===== config.mk =====
export PLATFORM = asap7
export DESIGN_NAME = hiscore_ram_arbiter
export DESIGN_NICKNAME = d
export VERILOG_FILES = /design/src/rtl/hiscore_ram_arbiter.sv
export SDC_FILE = /design/constraint.sdc
export NUM_CORES = 1
export LEC_CHECK = 0
export ABC_AREA = 1
export BUFFER_PORTS_ARGS = -buffer_cell BUFx2_ASAP7_75t_R
export CAP_MARGIN = 20
export CORE_MARGIN = 1
export CORE_UTILIZATION = 50
export CORNER = BC
export DETAILED_ROUTE_END_ITERATION = 16
export PLACE_DENSITY_LB_ADDON = 0.08
export SKIP_CTS_REPAIR_TIMING = 1
export SLEW_MARGIN = 10
export SYNTH_ARGS = -nofsm -noshare
export SYNTH_HDL_FRONTEND = slang
export SYNTH_SLANG_ARGS = --single-unit

===== constraint.sdc =====
# times in ps, capacitances in fF
create_clock -name clk -period 170 [get_ports clk]
set_input_delay 25.5 -clock clk [delete_from_list [all_inputs] [get_ports clk]]
set_output_delay 25.5 -clock clk [all_outputs]
set_load 2 [all_outputs]

===== src/rtl/hiscore_ram_arbiter.sv =====
// Arbitrates one game-RAM port between the running core and the hiscore engine.
// The core is paused and allowed to settle before the hiscore side gets the port.
module hiscore_ram_arbiter #(
  parameter int unsigned ADDRESSWIDTH   = 10,
  parameter int unsigned SETTLE_CYCLES  = 4,
  parameter int unsigned RELEASE_CYCLES = 2,
  parameter int unsigned MAX_GRANT      = 65535,
  parameter int unsigned VBLANK_GATE    = 1
) (
  input  logic                    clk,
  input  logic                    reset,
  input  logic                    vblank,
  input  logic                    hs_req,
  input  logic [ADDRESSWIDTH-1:0] hs_address,
  input  logic [7:0]              hs_data,
  input  logic                    hs_write,
  output logic                    hs_grant,
  input  logic [ADDRESSWIDTH-1:0] core_address,
  input  logic [7:0]              core_data,
  input  logic                    core_write,
  output logic [ADDRESSWIDTH-1:0] ram_address,
  output logic [7:0]              ram_data,
  output logic                    ram_we,
  output logic                    pause,
  output logic                    timeout,
  output logic [7:0]              dropped_writes
);

  localparam int unsigned WdWidth = (MAX_GRANT < 2) ? 1 : $clog2(MAX_GRANT + 1);

  typedef enum logic [1:0] {StIdle, StPausing, StGranted, StRelease} state_e;

  state_e             state_q, state_d;
  logic [7:0]         cnt_q, cnt_d;
  logic [WdWidth-1:0] wd_q, wd_d;
  logic               timeout_q, timeout_d;
  logic               block_q, block_d;
  logic [7:0]         dropped_q, dropped_d;
  logic               gate_open;

  assign gate_open = vblank || (VBLANK_GATE == 0);

  always_comb begin
    state_d   = state_q;
    cnt_d     = cnt_q;
    wd_d      = wd_q;
    timeout_d = timeout_q;
    // After a watchdog release, a new request needs hs_req to have dropped once.
    block_d   = block_q && hs_req;
    dropped_d = dropped_q;

    unique case (state_q)
      StIdle: begin
        if (hs_req && gate_open && !block_q) begin
          state_d = StPausing;
          cnt_d   = 8'(SETTLE_CYCLES - 1);
        end
      end
      StPausing: begin
        if (!hs_req) begin
          state_d = StIdle;
        end else if (cnt_q == 8'd0) begin
          state_d = StGranted;
          wd_d    = '0;
        end else begin
          cnt_d = cnt_q - 8'd1;
        end
      end
      StGranted: begin
        wd_d = wd_q + 1'b1;
        if (!hs_req) begin
          state_d = StRelease;
          cnt_d   = 8'(RELEASE_CYCLES - 1);
        end else if (wd_q == WdWidth'(MAX_GRANT - 1)) begin
          state_d   = StRelease;
          cnt_d     = 8'(RELEASE_CYCLES - 1);
          timeout_d = 1'b1;
          block_d   = 1'b1;
        end
      end
      StRelease: begin
        if (cnt_q == 8'd0) begin
          state_d = StIdle;
        end else begin
          cnt_d = cnt_q - 8'd1;
        end
      end
      default: state_d = StIdle;
    endcase

    if ((state_q == StGranted || state_q == StRelease) && core_write && dropped_q != 8'hFF) begin
      dropped_d = dropped_q + 8'd1;
    end
  end

  always_ff @(posedge clk) begin
    if (reset) begin
      state_q   <= StIdle;
      cnt_q     <= '0;
      wd_q      <= '0;
      timeout_q <= 1'b0;
      block_q   <= 1'b0;
      dropped_q <= '0;
    end else begin
      state_q   <= state_d;
      cnt_q     <= cnt_d;
      wd_q      <= wd_d;
      timeout_q <= timeout_d;
      block_q   <= block_d;
      dropped_q <= dropped_d;
    end
  end

  assign pause          = (state_q != StIdle);
  assign hs_grant       = (state_q == StGranted);
  assign timeout        = timeout_q;
  assign dropped_writes = dropped_q;

  always_comb begin
    ram_address = core_address;
    ram_data    = core_data;
    ram_we      = core_write;
    if (state_q == StGranted) begin
      ram_address = hs_address;
      ram_data    = hs_data;
      ram_we      = hs_write;
    end else if (state_q == StRelease) begin
      ram_we = 1'b0;
    end
  end

endmodule


==> results of run 1 <==
==> sequential cells by signal, indices dropped and copies added (netlist names) <==
signal and cells:
cnt_q 8, timeout 1, dropped_writes 8, wd_q 16, state_q 2, block_q 1
==> critical path, stage by stage (launching register included) <==
cell      delay [ps]
DFFHQNx2          54
INVx4             11
NAND2x2           10
BUFx6f            17
BUFx6f            17
AO21x1            15
BUFx2             15
==> layout by cell type (no fill, tap or decap), types with 2 or more instances in the layout <==
cell | synthesis | final
BUFx6f | 1 | 12
BUFx3 | 0 | 82
AND3x1 | 23 | 21
BUFx4f | 0 | 2
BUFx2 | 9 | 58
NAND2x1 | 53 | 44
DFFHQNx2 | 0 | 3
AND3x4 | 0 | 3
INVx1 | 39 | 38
NAND3x1 | 7 | 7
OAI21x1 | 23 | 23
NAND2x2 | 4 | 13
XOR2x2 | 6 | 6
AND4x1 | 2 | 2
OA21x2 | 7 | 7
DFFHQNx1 | 36 | 33
AO21x1 | 28 | 27
NOR2x2 | 3 | 7
AND2x2 | 7 | 7
AOI21x1 | 33 | 33
BUFx12f | 1 | 3
NOR2x1 | 27 | 23
OR4x1 | 3 | 3
INVx4 | 2 | 2
INVx2 | 8 | 9
==> final cells by class <==
type | instances | area share, %
inverter | 49 | 4.37
timing repair buffer | 150 | 25.2
sequential | 36 | 19.5
multi-input combinational | 232 | 45.8
clock buffer | 8 | 1.83
tap | 62 | 3.34
==> kinds of logic (layout without fill, tap and decap cells) <==
family	count (synthesis)	in the layout	synth area share, %
AO/OA/AOI/OAI	92	92	26.0
XOR/XNOR	7	7	2.97
flip-flops	36	36	27.8
buffers and inverters	61	207	9.64
AND/OR/NAND/NOR	133	133	33.6
==> metrics by stage <==
step | power, mW | util [%] | setup WS (ps) | hold slack (ps)
floorplan | 0.513 | - | -9.45 | 30.5
global placement | 0.596 | 69.2 | -0.969 | 36.5
detailed placement | 0.597 | 69.2 | -1.73 | 36.9
CTS | 0.843 | 70.5 | -45.9 | 4.39
global route | 0.893 | 74.8 | -41.4 | 5.05
finish | 0.869 | 74.8 | -35.3 | 5.57
==> how the worst max path moves through the flow <==
stage / end / slack, ps / depth (start not counted)
after global placement: cnt_q[1]$_SDFFE_PP0P_ / -1 / 8
after CTS: ram_we / -46 / 6
after floorplan: dropped_writes[2]$_SDFFE_PP0P_ / -9 / 6
after detailed placement: cnt_q[3]$_SDFFE_PP0P_ / -2 / 8
after global routing: ram_data[4] / -41 / 6
final: ram_address[5] / -35 / 6
==> power breakdown <==
part	internal [mW]	leakage, nW	switching [mW]
Clock	0.139	0.805	0.116
Sequential	0.329	6.05	0.00763
Combinational	0.136	33.8	0.141
Total	0.605	40.7	0.265
==> metal layers <==
metal  routed length, um  part of all wire (%)  up-vias  GRT usage [%]
M7                     0                     0        -              0
M5                    35                   4.4        0           3.11
M1                     -                     -     1350              -
M2                   299                    38     1651           17.4
M3                   389                    49      145           17.1
M6                     0                     0        0              0
M4                    69                   8.7       45           2.60
==> results.md, run 1 <==
* Outcome: finished, violations left
* Failing checks: negative setup slack
* Crit end category: output port
* Cell area power density at 16,100 mW/mm^2
* Core area at 72.3 um^2
* Post-route cell area at 54.1 um^2
* Overflow after GRT at 0
* Commonest cells post-synth: NAND2x1 (53), INVx1 (39), DFFHQNx1 (36)
* IO Count at 72
* CTS HTree Levels at 2
* Worst vdd ir at 0.00564 V
* Fin crit period at 205 ps
* Die area at 114 um^2
* Final setup margin at -35.3 ps
* Hold Vio Cnt, Final at 0
* Synth top area share at 27.8%
* # Max-Cap Violations at 0
* CTS sink cnt at 36
* Storage cell area at 10.5 um^2
* Syn-to-layout area delta at 43.1%
* Synthesized area at 37.8 um^2
* Worst hold stages at 2
* RSZ-0062 raised after global routing: true
* Via count at 3,191
* Initial DRC Count at 47
* Number of global-route vias before repair at 3,078
* Max Root-Sink Buffers at 2
* CP Class: reg -> out
* Dpl cell area at 50.0 um^2
* Post-Syn Instances at 329
* Syn Area/Cell at 0.115 um^2
* FMAX at 4.87 GHz
* First-pass GRT wire length at 1.24 mm
* Hold WC Path Type: in -> reg
* Worst Tran Pin Value at 63.9 ps
* Clock Latency Late Sink at 40 ps
* Initial Util at 52.3%
* Tcrit/Tclk final at 121%
* Buffers on Ports at 71
* Sequential share of the synthesized area at 27.8%
* Max-slew headroom at 80.0%
* Pleak at 40.7 nW
* Vias per Instance at 5.94
* Post-Layout Cell Count at 537
* Hold path start: reset
* Reg2Reg Launch Point: state_q[1]$_SDFFE_PP0P_
* Largest cells by area after synthesis: DFFHQNx1 (28%), NAND2x1 (12%), AOI21x1 (10%)
* Synthesized Nets at 371
* CP Launch Point: state_q[1]$_SDFFE_PP0P_
* DRT Wirelength at 793 um
* Startpoint Class: flop
* Endpoints failing setup at 39
* Final ANT Viol Nets at 0
* Yosys top cell by area: DFFHQNx1
* Worst-case hold path end point: wd_q[6]$_SDFFE_PP0P_
* Ant. Diodes at 0
* Die Height at 10.7 um
* Nets at 516
* Max Transition Viols Final at 0
* Die Wd at 10.7 um
* Most numerous cell in the Yosys netlist: NAND2x1
* Post-DP HPWL at 605 um
* R2r worst-path depth at 10
* Fillers at 416
* DRC at 0
* Synth cell types at 27
* Routed length per instance at 1.48 um
* Root Buffer: BUFx2
* Largest net degree at the start of global routing at 22
* Asr flop ratio synth at 0%
* Yosys reg bits at 36
* Setup TNS at -789 ps
* Yosys warning total at 1
* TritonCTS clock tree: built
* Dominant synthesized flop cell: DFFHQNx1
* Row Count at 31
* Gr usage total at 8.29%
* # placed instances at 512
* Clock Skew at 3.68 ps
* Register-to-Register Setup Slack at -16 ps
* R2R Path End: cnt_q[0]$_SDFFE_PP0P_
* CP Max Fanout at 10
* 1st-pass router iterations at 3
* Share of layout cells above drive strength 1 at 46.5%
* Clk slew on worst S/H paths at 27 ps
* Arrival @ worst endpoint at 180 ps
* WP data required at 145 ps
* Multi-input gate area in the final layout at 24.8 um^2
* GPL Wtd Cong at 0.555
* CTS Buf Count at 5
No activity file was read; power rests on OpenSTA's default activity.
==> inputs of run 2 (changes only) <==
CTS_CLUSTER_DIAMETER = 30   (was not set)
SKIP_CTS_REPAIR_TIMING = not set   (was 1)
clock period = 171 ps   (was 170 ps; I/O delays follow)
==> results.md, run 2 (synthesis results as in run 1) <==
* Outcome: finished, violations left
* Failing checks: negative setup slack
* Most frequent cells in the layout: BUFx3 (75), BUFx2 (56), NAND2x1 (41)
* Pleak at 40.7 nW (about the same)
* Setup TNS at -969 ps (-180 ps)
* Clock Latency Late Sink at 39 ps (about the same)
* RSZ-0062 raised after global routing: true
* Fillers at 401 (-3.6%)
* Dpl cell area at 49.3 um^2 (-1.4%)
* Vias per Instance at 5.93 (-0.26%)
* Worst vdd ir at 0.00609 V (+8.0%)
* Max Root-Sink Buffers at 2 (unchanged)
* TritonCTS clock tree: built
* Post-route cell area at 53.6 um^2 (-0.86%)
* Combinational power share at 36.0% (+4.1 points)
* Fin crit period at 198 ps
* Routed length per instance at 1.53 um (+3.4%)
* CTS HTree Levels at 2 (unchanged)
* DRC at 0 (unchanged)
* Post-DP HPWL at 629 um (+4.0%)
* WHS at 9.37 ps (+3.80 ps)
* First-pass GRT wire length at 1.36 mm (+10%)
* Clock Skew at 3.36 ps (-0.316 ps)
* WP data required at 145 ps (about the same)
* Buffers on Ports at 71 (unchanged)
* Final setup margin at -26.9 ps (+8.37 ps)
* Max-slew headroom at 83.8% (+3.7 points)
* Gr usage total at 9.19% (+0.90 points)
* Number of flip-flops in the largest register at 16 (unchanged)
* Share of layout cells above drive strength 1 at 46.2% (-0.34 points)
* Arrival @ worst endpoint at 172 ps (-8 ps)
* Clk slew on worst S/H paths at 27 ps (about the same)
* Sequential share of power at 41.2% (+2.5 points)
* Worst hold stages at 3 (+1)
* Number of global-route vias before repair at 3,165 (+2.8%)
* Hold Vio Cnt, Final at 0 (unchanged)
* Sw Share at 32.7% (+2.2 points)
* Total power at 810 uW (-6.8%)
* CP Class: reg -> out
* Tcrit/Tclk final at 116%
* Worst Tran Pin Value at 51.9 ps (-12.0 ps)
* Largest net degree at the start of global routing at 19 (-14%)
* Die Wd at 10.7 um (unchanged)
* Syn-to-layout area delta at 41.9%
* R2r worst-path depth at 10 (unchanged)
* IO Count at 72 (unchanged)
* 1st-pass router iterations at 3 (unchanged)
* Root Buffer: BUFx2
* Final ANT Viol Nets at 0 (unchanged)
* Clock power share at 22.7% (-6.7 points)
* Psw at 265 uW (about the same)
* Crit end category: output port
* Cell area power density at 15,100 mW/mm^2 (-6.0%)
* Hold WC Path Type: in -> reg
* Row Count at 31 (unchanged)
* Die Height at 10.7 um (unchanged)
* CP Max Fanout at 10 (unchanged)
* Ant. Diodes at 0 (unchanged)
* Core area at 72.3 um^2 (unchanged)
* FMAX at 5.05 GHz
* CTS sink cnt at 36 (unchanged)
* DRT Wirelength at 815 um (+2.8%)
* CTS Buf Count at 5 (unchanged)
* Via count at 3,165 (-0.81%)
* Cell Int Power at 546 uW (-9.8%)
* Overflow after GRT at 0 (unchanged)
* Largest reg by FF count: wd_q
* Initial Util at 52.3% (unchanged)
* Max Transition Viols Final at 0 (unchanged)
* Die area at 114 um^2 (unchanged)
* Endpoints failing setup at 47 (+21%)
* Nets at 513 (-0.58%)
* GPL Wtd Cong at 0.550 (-0.86%)
* Initial DRC Count at 60 (+28%)
* Startpoint Class: flop
* # Max-Cap Violations at 0 (unchanged)
* Commonest non-fill, non-tap cell in the layout: BUFx3
run 2: layer usage:
layer  vias up  global-route usage, %  wire length, um
M7           -                      0                0
M6           0                      0                0
M2        1624                   19.2              290
M1        1344                      -                -
M4          45                   2.99               78
M5           0                   3.38               42
M3         152                   19.0              404
run 2: what timing repair did:
item,CTS,global route
setup buffers,15,4
cloned,2,0
hold buffers,1,0
pin swaps,14,18
setup endpoints to repair,37,46
endpoints found under the hold margin,2,0
resized for setup,43,14
run 2: metrics by stage:
stage | cells | utilization (%) | worst slack, ps
5_1_grt | 534 | 74.2 | -30.7
6_report | 534 | 74.2 | -26.9
2_1_floorplan | 329 | - | -8.45
4_1_cts | 530 | 73.2 | -25.3
3_5_place_dp | 504 | 68.2 | -2.97
3_3_place_gp | 504 | 68.2 | -0.241
run 2: power by group through the flow:
stage	clock network [mW]	logic, mW	registers (mW)
3_5_place_dp	0	0.249	0.348
5_1_grt	0.194	0.303	0.335
3_3_place_gp	0	0.248	0.347
4_1_cts	0.186	0.283	0.334
2_1_floorplan	0	0.160	0.350
6_report	0.184	0.292	0.334
run 2: worst paths after layout:
kind                                   from                             end  slack, ps
min reg2reg  dropped_writes[5]$_SDFFE_PP0P_  dropped_writes[5]$_SDFFE_PP0P_         37
max reg2reg         state_q[1]$_SDFFE_PP0P_           cnt_q[4]$_SDFFE_PP0P_        -23
min                                   reset  dropped_writes[7]$_SDFFE_PP0P_          9
max                 state_q[1]$_SDFFE_PP0P_                     ram_data[6]        -27
run 2: area by class of cell:
| type | count | area [um^2] | share of cell area, % |
|---|---|---|---|
| Tap cell | 62 | 1.81 | 3.37 |
| Clock inverter | 1 | 0.0729 | 0.136 |
| Timing Repair Buffer | 147 | 13.6 | 25.3 |
| Multi-Input combinational cell | 232 | 24.7 | 46.0 |
| Clock buffer | 7 | 0.598 | 1.11 |
| Sequential cell | 36 | 10.5 | 19.7 |
| Inverter | 49 | 2.36 | 4.40 |
run 2: critical path: stages (launching register included):
cell and delay [ps]:
DFFHQNx2 51, INVx4 10, NAND2x2 9, BUFx6f 17, BUFx12f 14, AO21x1 16, BUFx3 14
==> inputs of run 3 (changes only) <==
BUFFER_PORTS_ARGS = -buffer_cell BUFx3_ASAP7_75t_R   (was -buffer_cell BUFx2_ASAP7_75t_R)
==> results.md, run 3 (synthesis results as in run 1) <==
* Outcome: finished, violations left
* Failing checks: negative setup slack
* Pleak at 40.6 nW (-0.12%)
* CTS sink cnt at 36 (unchanged)
* CP Launch Point: state_q[1]$_SDFFE_PP0P_
* Initial DRC Count at 24 (-60%)
* Cell area power density at 15,200 mW/mm^2 (+0.95%)
* Pre-CTS setup slack at -6.40 ps (-3.43 ps)
* Worst vdd ir at 0.00429 V (-29%)
* Worst Tran Pin Value at 55.8 ps (+3.84 ps)
* Hold path start: hs_req
* WL M2 at 322 um (+11%)
* Fin crit period at 196 ps (-2.08 ps)
* Die Height at 10.7 um (unchanged)
* Most frequent cells in the layout: BUFx3 (124), NAND2x1 (39), INVx1 (38)
* Largest reg by FF count: wd_q
* Clock Latency Late Sink at 39 ps (about the same)
* WL M3 at 395 um (-2.2%)
* Die area at 114 um^2 (unchanged)
* Largest net degree at the start of global routing at 19 (unchanged)
* Worst path cell trace: INVx4 -> NAND2x2 -> INVx2 -> BUFx6f -> AO22x2 -> BUFx3
* Post-route cell area at 53.8 um^2 (+0.38%)
* RSZ-0062 raised after global routing: true
* Buffers on Ports at 71 (unchanged)
* FMAX at 5.11 GHz (+1.1%)
* R2R Path End: wd_q[8]$_SDFFE_PP0P_
* Startpoint Class: flop
* First-pass GRT wire length at 1.35 mm (-1.2%)
* Initial Util at 52.3% (unchanged)
* CP Class: reg -> out
* WHS at 4.14 ps (-5.23 ps)
* Syn-to-layout area delta at 42.4%
* Dpl cell area at 49.7 um^2 (+0.80%)
* Clk slew on worst S/H paths at 27 ps (about the same)
* Final core occ at 74.5% (+0.28 points)
* Tcrit/Tclk final at 115% (-1.2 points)
* M4 WL at 65 um (-17%)
* Hold WC Path Type: in -> reg
* CP peak stage delay at 50 ps (about the same)
* Worst-case hold path end point: block_q$_SDFF_PP0_
* Post-DP HPWL at 613 um (-2.7%)
* DRT Wirelength at 817 um (+0.25%)
* Commonest non-fill, non-tap cell in the layout: BUFx3
* Hold_buf cts at 0 (-1)
* Register-to-Register Setup Slack at -16 ps (+7 ps)
* Fillers at 417 (+4.0%)
* CTS Buf Count at 5 (unchanged)
* WP data required at 145 ps (about the same)
* R2r worst-path depth at 8 (-2)
* Max Root-Sink Buffers at 2 (unchanged)
* DRC at 0 (unchanged)
* Hold Vio Cnt, Final at 0 (unchanged)
* GPL Wtd Cong at 0.558 (+1.4%)
* IO Count at 72 (unchanged)
* Final ANT Viol Nets at 0 (unchanged)
* Nets at 508 (-0.97%)
* Row Count at 31 (unchanged)
* Ant. Diodes at 0 (unchanged)
* Core area at 72.3 um^2 (unchanged)
* Number of flip-flops in the largest register at 16 (unchanged)
* Share of layout cells above drive strength 1 at 46.0% (-0.15 points)
* Clock Skew at 3.85 ps (+0.493 ps)
* Number of global-route vias before repair at 3,124 (-1.3%)
* Worst path slowest cell: DFFHQNx2
* # Max-Cap Violations at 0 (unchanged)
* Final setup margin at -24.8 ps (+2.08 ps)
* M2 GRT Util at 19.8% (+0.59 points)
* Worst hold stages at 3 (unchanged)
* 1st-pass router iterations at 3 (unchanged)
* Die Wd at 10.7 um (unchanged)
* CP Max Fanout at 4 (-6)
* M3 usage at 18.4% (-0.58 points)
* Reg2Reg Launch Point: state_q[0]$_SDFFE_PP0P_
* M4 usage at 2.78% (-0.22 points)
* CTS HTree Levels at 2 (unchanged)
* Endpoints failing setup at 52 (+11%)
* Vias per Instance at 5.92 (-0.11%)
* Root Buffer: BUFx2
* Crit end category: output port
* Setup TNS at -686 ps (+283 ps)
* Gr busiest metal: M2
* Overflow after GRT at 0 (unchanged)
* Via count at 3,132 (-1.0%)
* Routed length per instance at 1.54 um (+1.2%)
* Max Transition Viols Final at 0 (unchanged)
* Gr usage total at 9.06% (-0.13 points)
* Arrival @ worst endpoint at 170 ps (-2 ps)
* TritonCTS clock tree: built
* Max-slew headroom at 82.6% (-1.2 points)
-- run 3: changes by cell type in the layout (fill, tap and decap cells not counted) --
cell / previous run / this run
BUFx12: 0 / 1
BUFx12f: 2 / 1
BUFx2: 56 / 6
BUFx3: 75 / 124
BUFx4f: 2 / 1
BUFx6f: 19 / 16
INVx2: 9 / 7
INVx3: 1 / 3
NAND2x1: 41 / 39
NAND2x2: 16 / 18
-- run 3: worst max-delay path by stage --
stage	end	slack (ps)	cells after the start
after floorplan	dropped_writes[2]$_SDFFE_PP0P_	-8	6
after global placement	wd_q[0]$_SDFFE_PP0P_	-5	7
after detailed placement	wd_q[0]$_SDFFE_PP0P_	-6	7
after CTS	ram_we	-23	5
after global routing	ram_we	-30	6
final	ram_we	-25	6
-- run 3: critical path: cells and delay by family, from the launching register on --
family                 cells  cell delay (ps)
AO/OA/AOI/OAI              1               17
buffers and inverters      4               46
flip-flops                 1               50
AND/OR/NAND/NOR            1               16
-- run 3: per-layer routing --
| layer | part of all wire [%] | up-vias |
|---|---|---|
| M2 | 39 | 1618 |
| M3 | 48 | 137 |
| M6 | 0 | 0 |
| M1 | - | 1334 |
| M7 | 0 | - |
| M5 | 4.2 | 0 |
| M4 | 8.0 | 43 |
-- run 3: per-stage QoR --
step | power (mW) | std cells
4_1_cts | 0.810 | 522
2_1_floorplan | 0.510 | 329
3_3_place_gp | 0.595 | 498
6_report | 0.821 | 529
3_5_place_dp | 0.596 | 498
5_1_grt | 0.844 | 529
-- run 3: where the power goes --
| part | total (mW) | internal (mW) | switching, mW |
|---|---|---|---|
| clock network | 0.203 | 0.0897 | 0.114 |
| logic | 0.283 | 0.140 | 0.142 |
| registers | 0.335 | 0.327 | 0.00794 |
-- run 3: cell type report --
type | instances | area (um^2) | area share (%)
multi-input combinational | 232 | 24.8 | 46.1
timing repair buffer | 142 | 13.6 | 25.2
sequential | 36 | 10.5 | 19.6
inverter | 49 | 2.39 | 4.44
tap | 62 | 1.81 | 3.36
clock buffer | 7 | 0.671 | 1.25
clock inverter | 1 | 0.0729 | 0.135
-- run 3: timing repair --
item / 4_1_cts / 5_1_grt
pin swaps: 5 / 28
setup endpoints to repair: 44 / 47
setup buffers: 14 / 8
gates cloned: 2 / 0
resized for setup: 21 / 18
endpoints found under the hold margin: 0 / 0
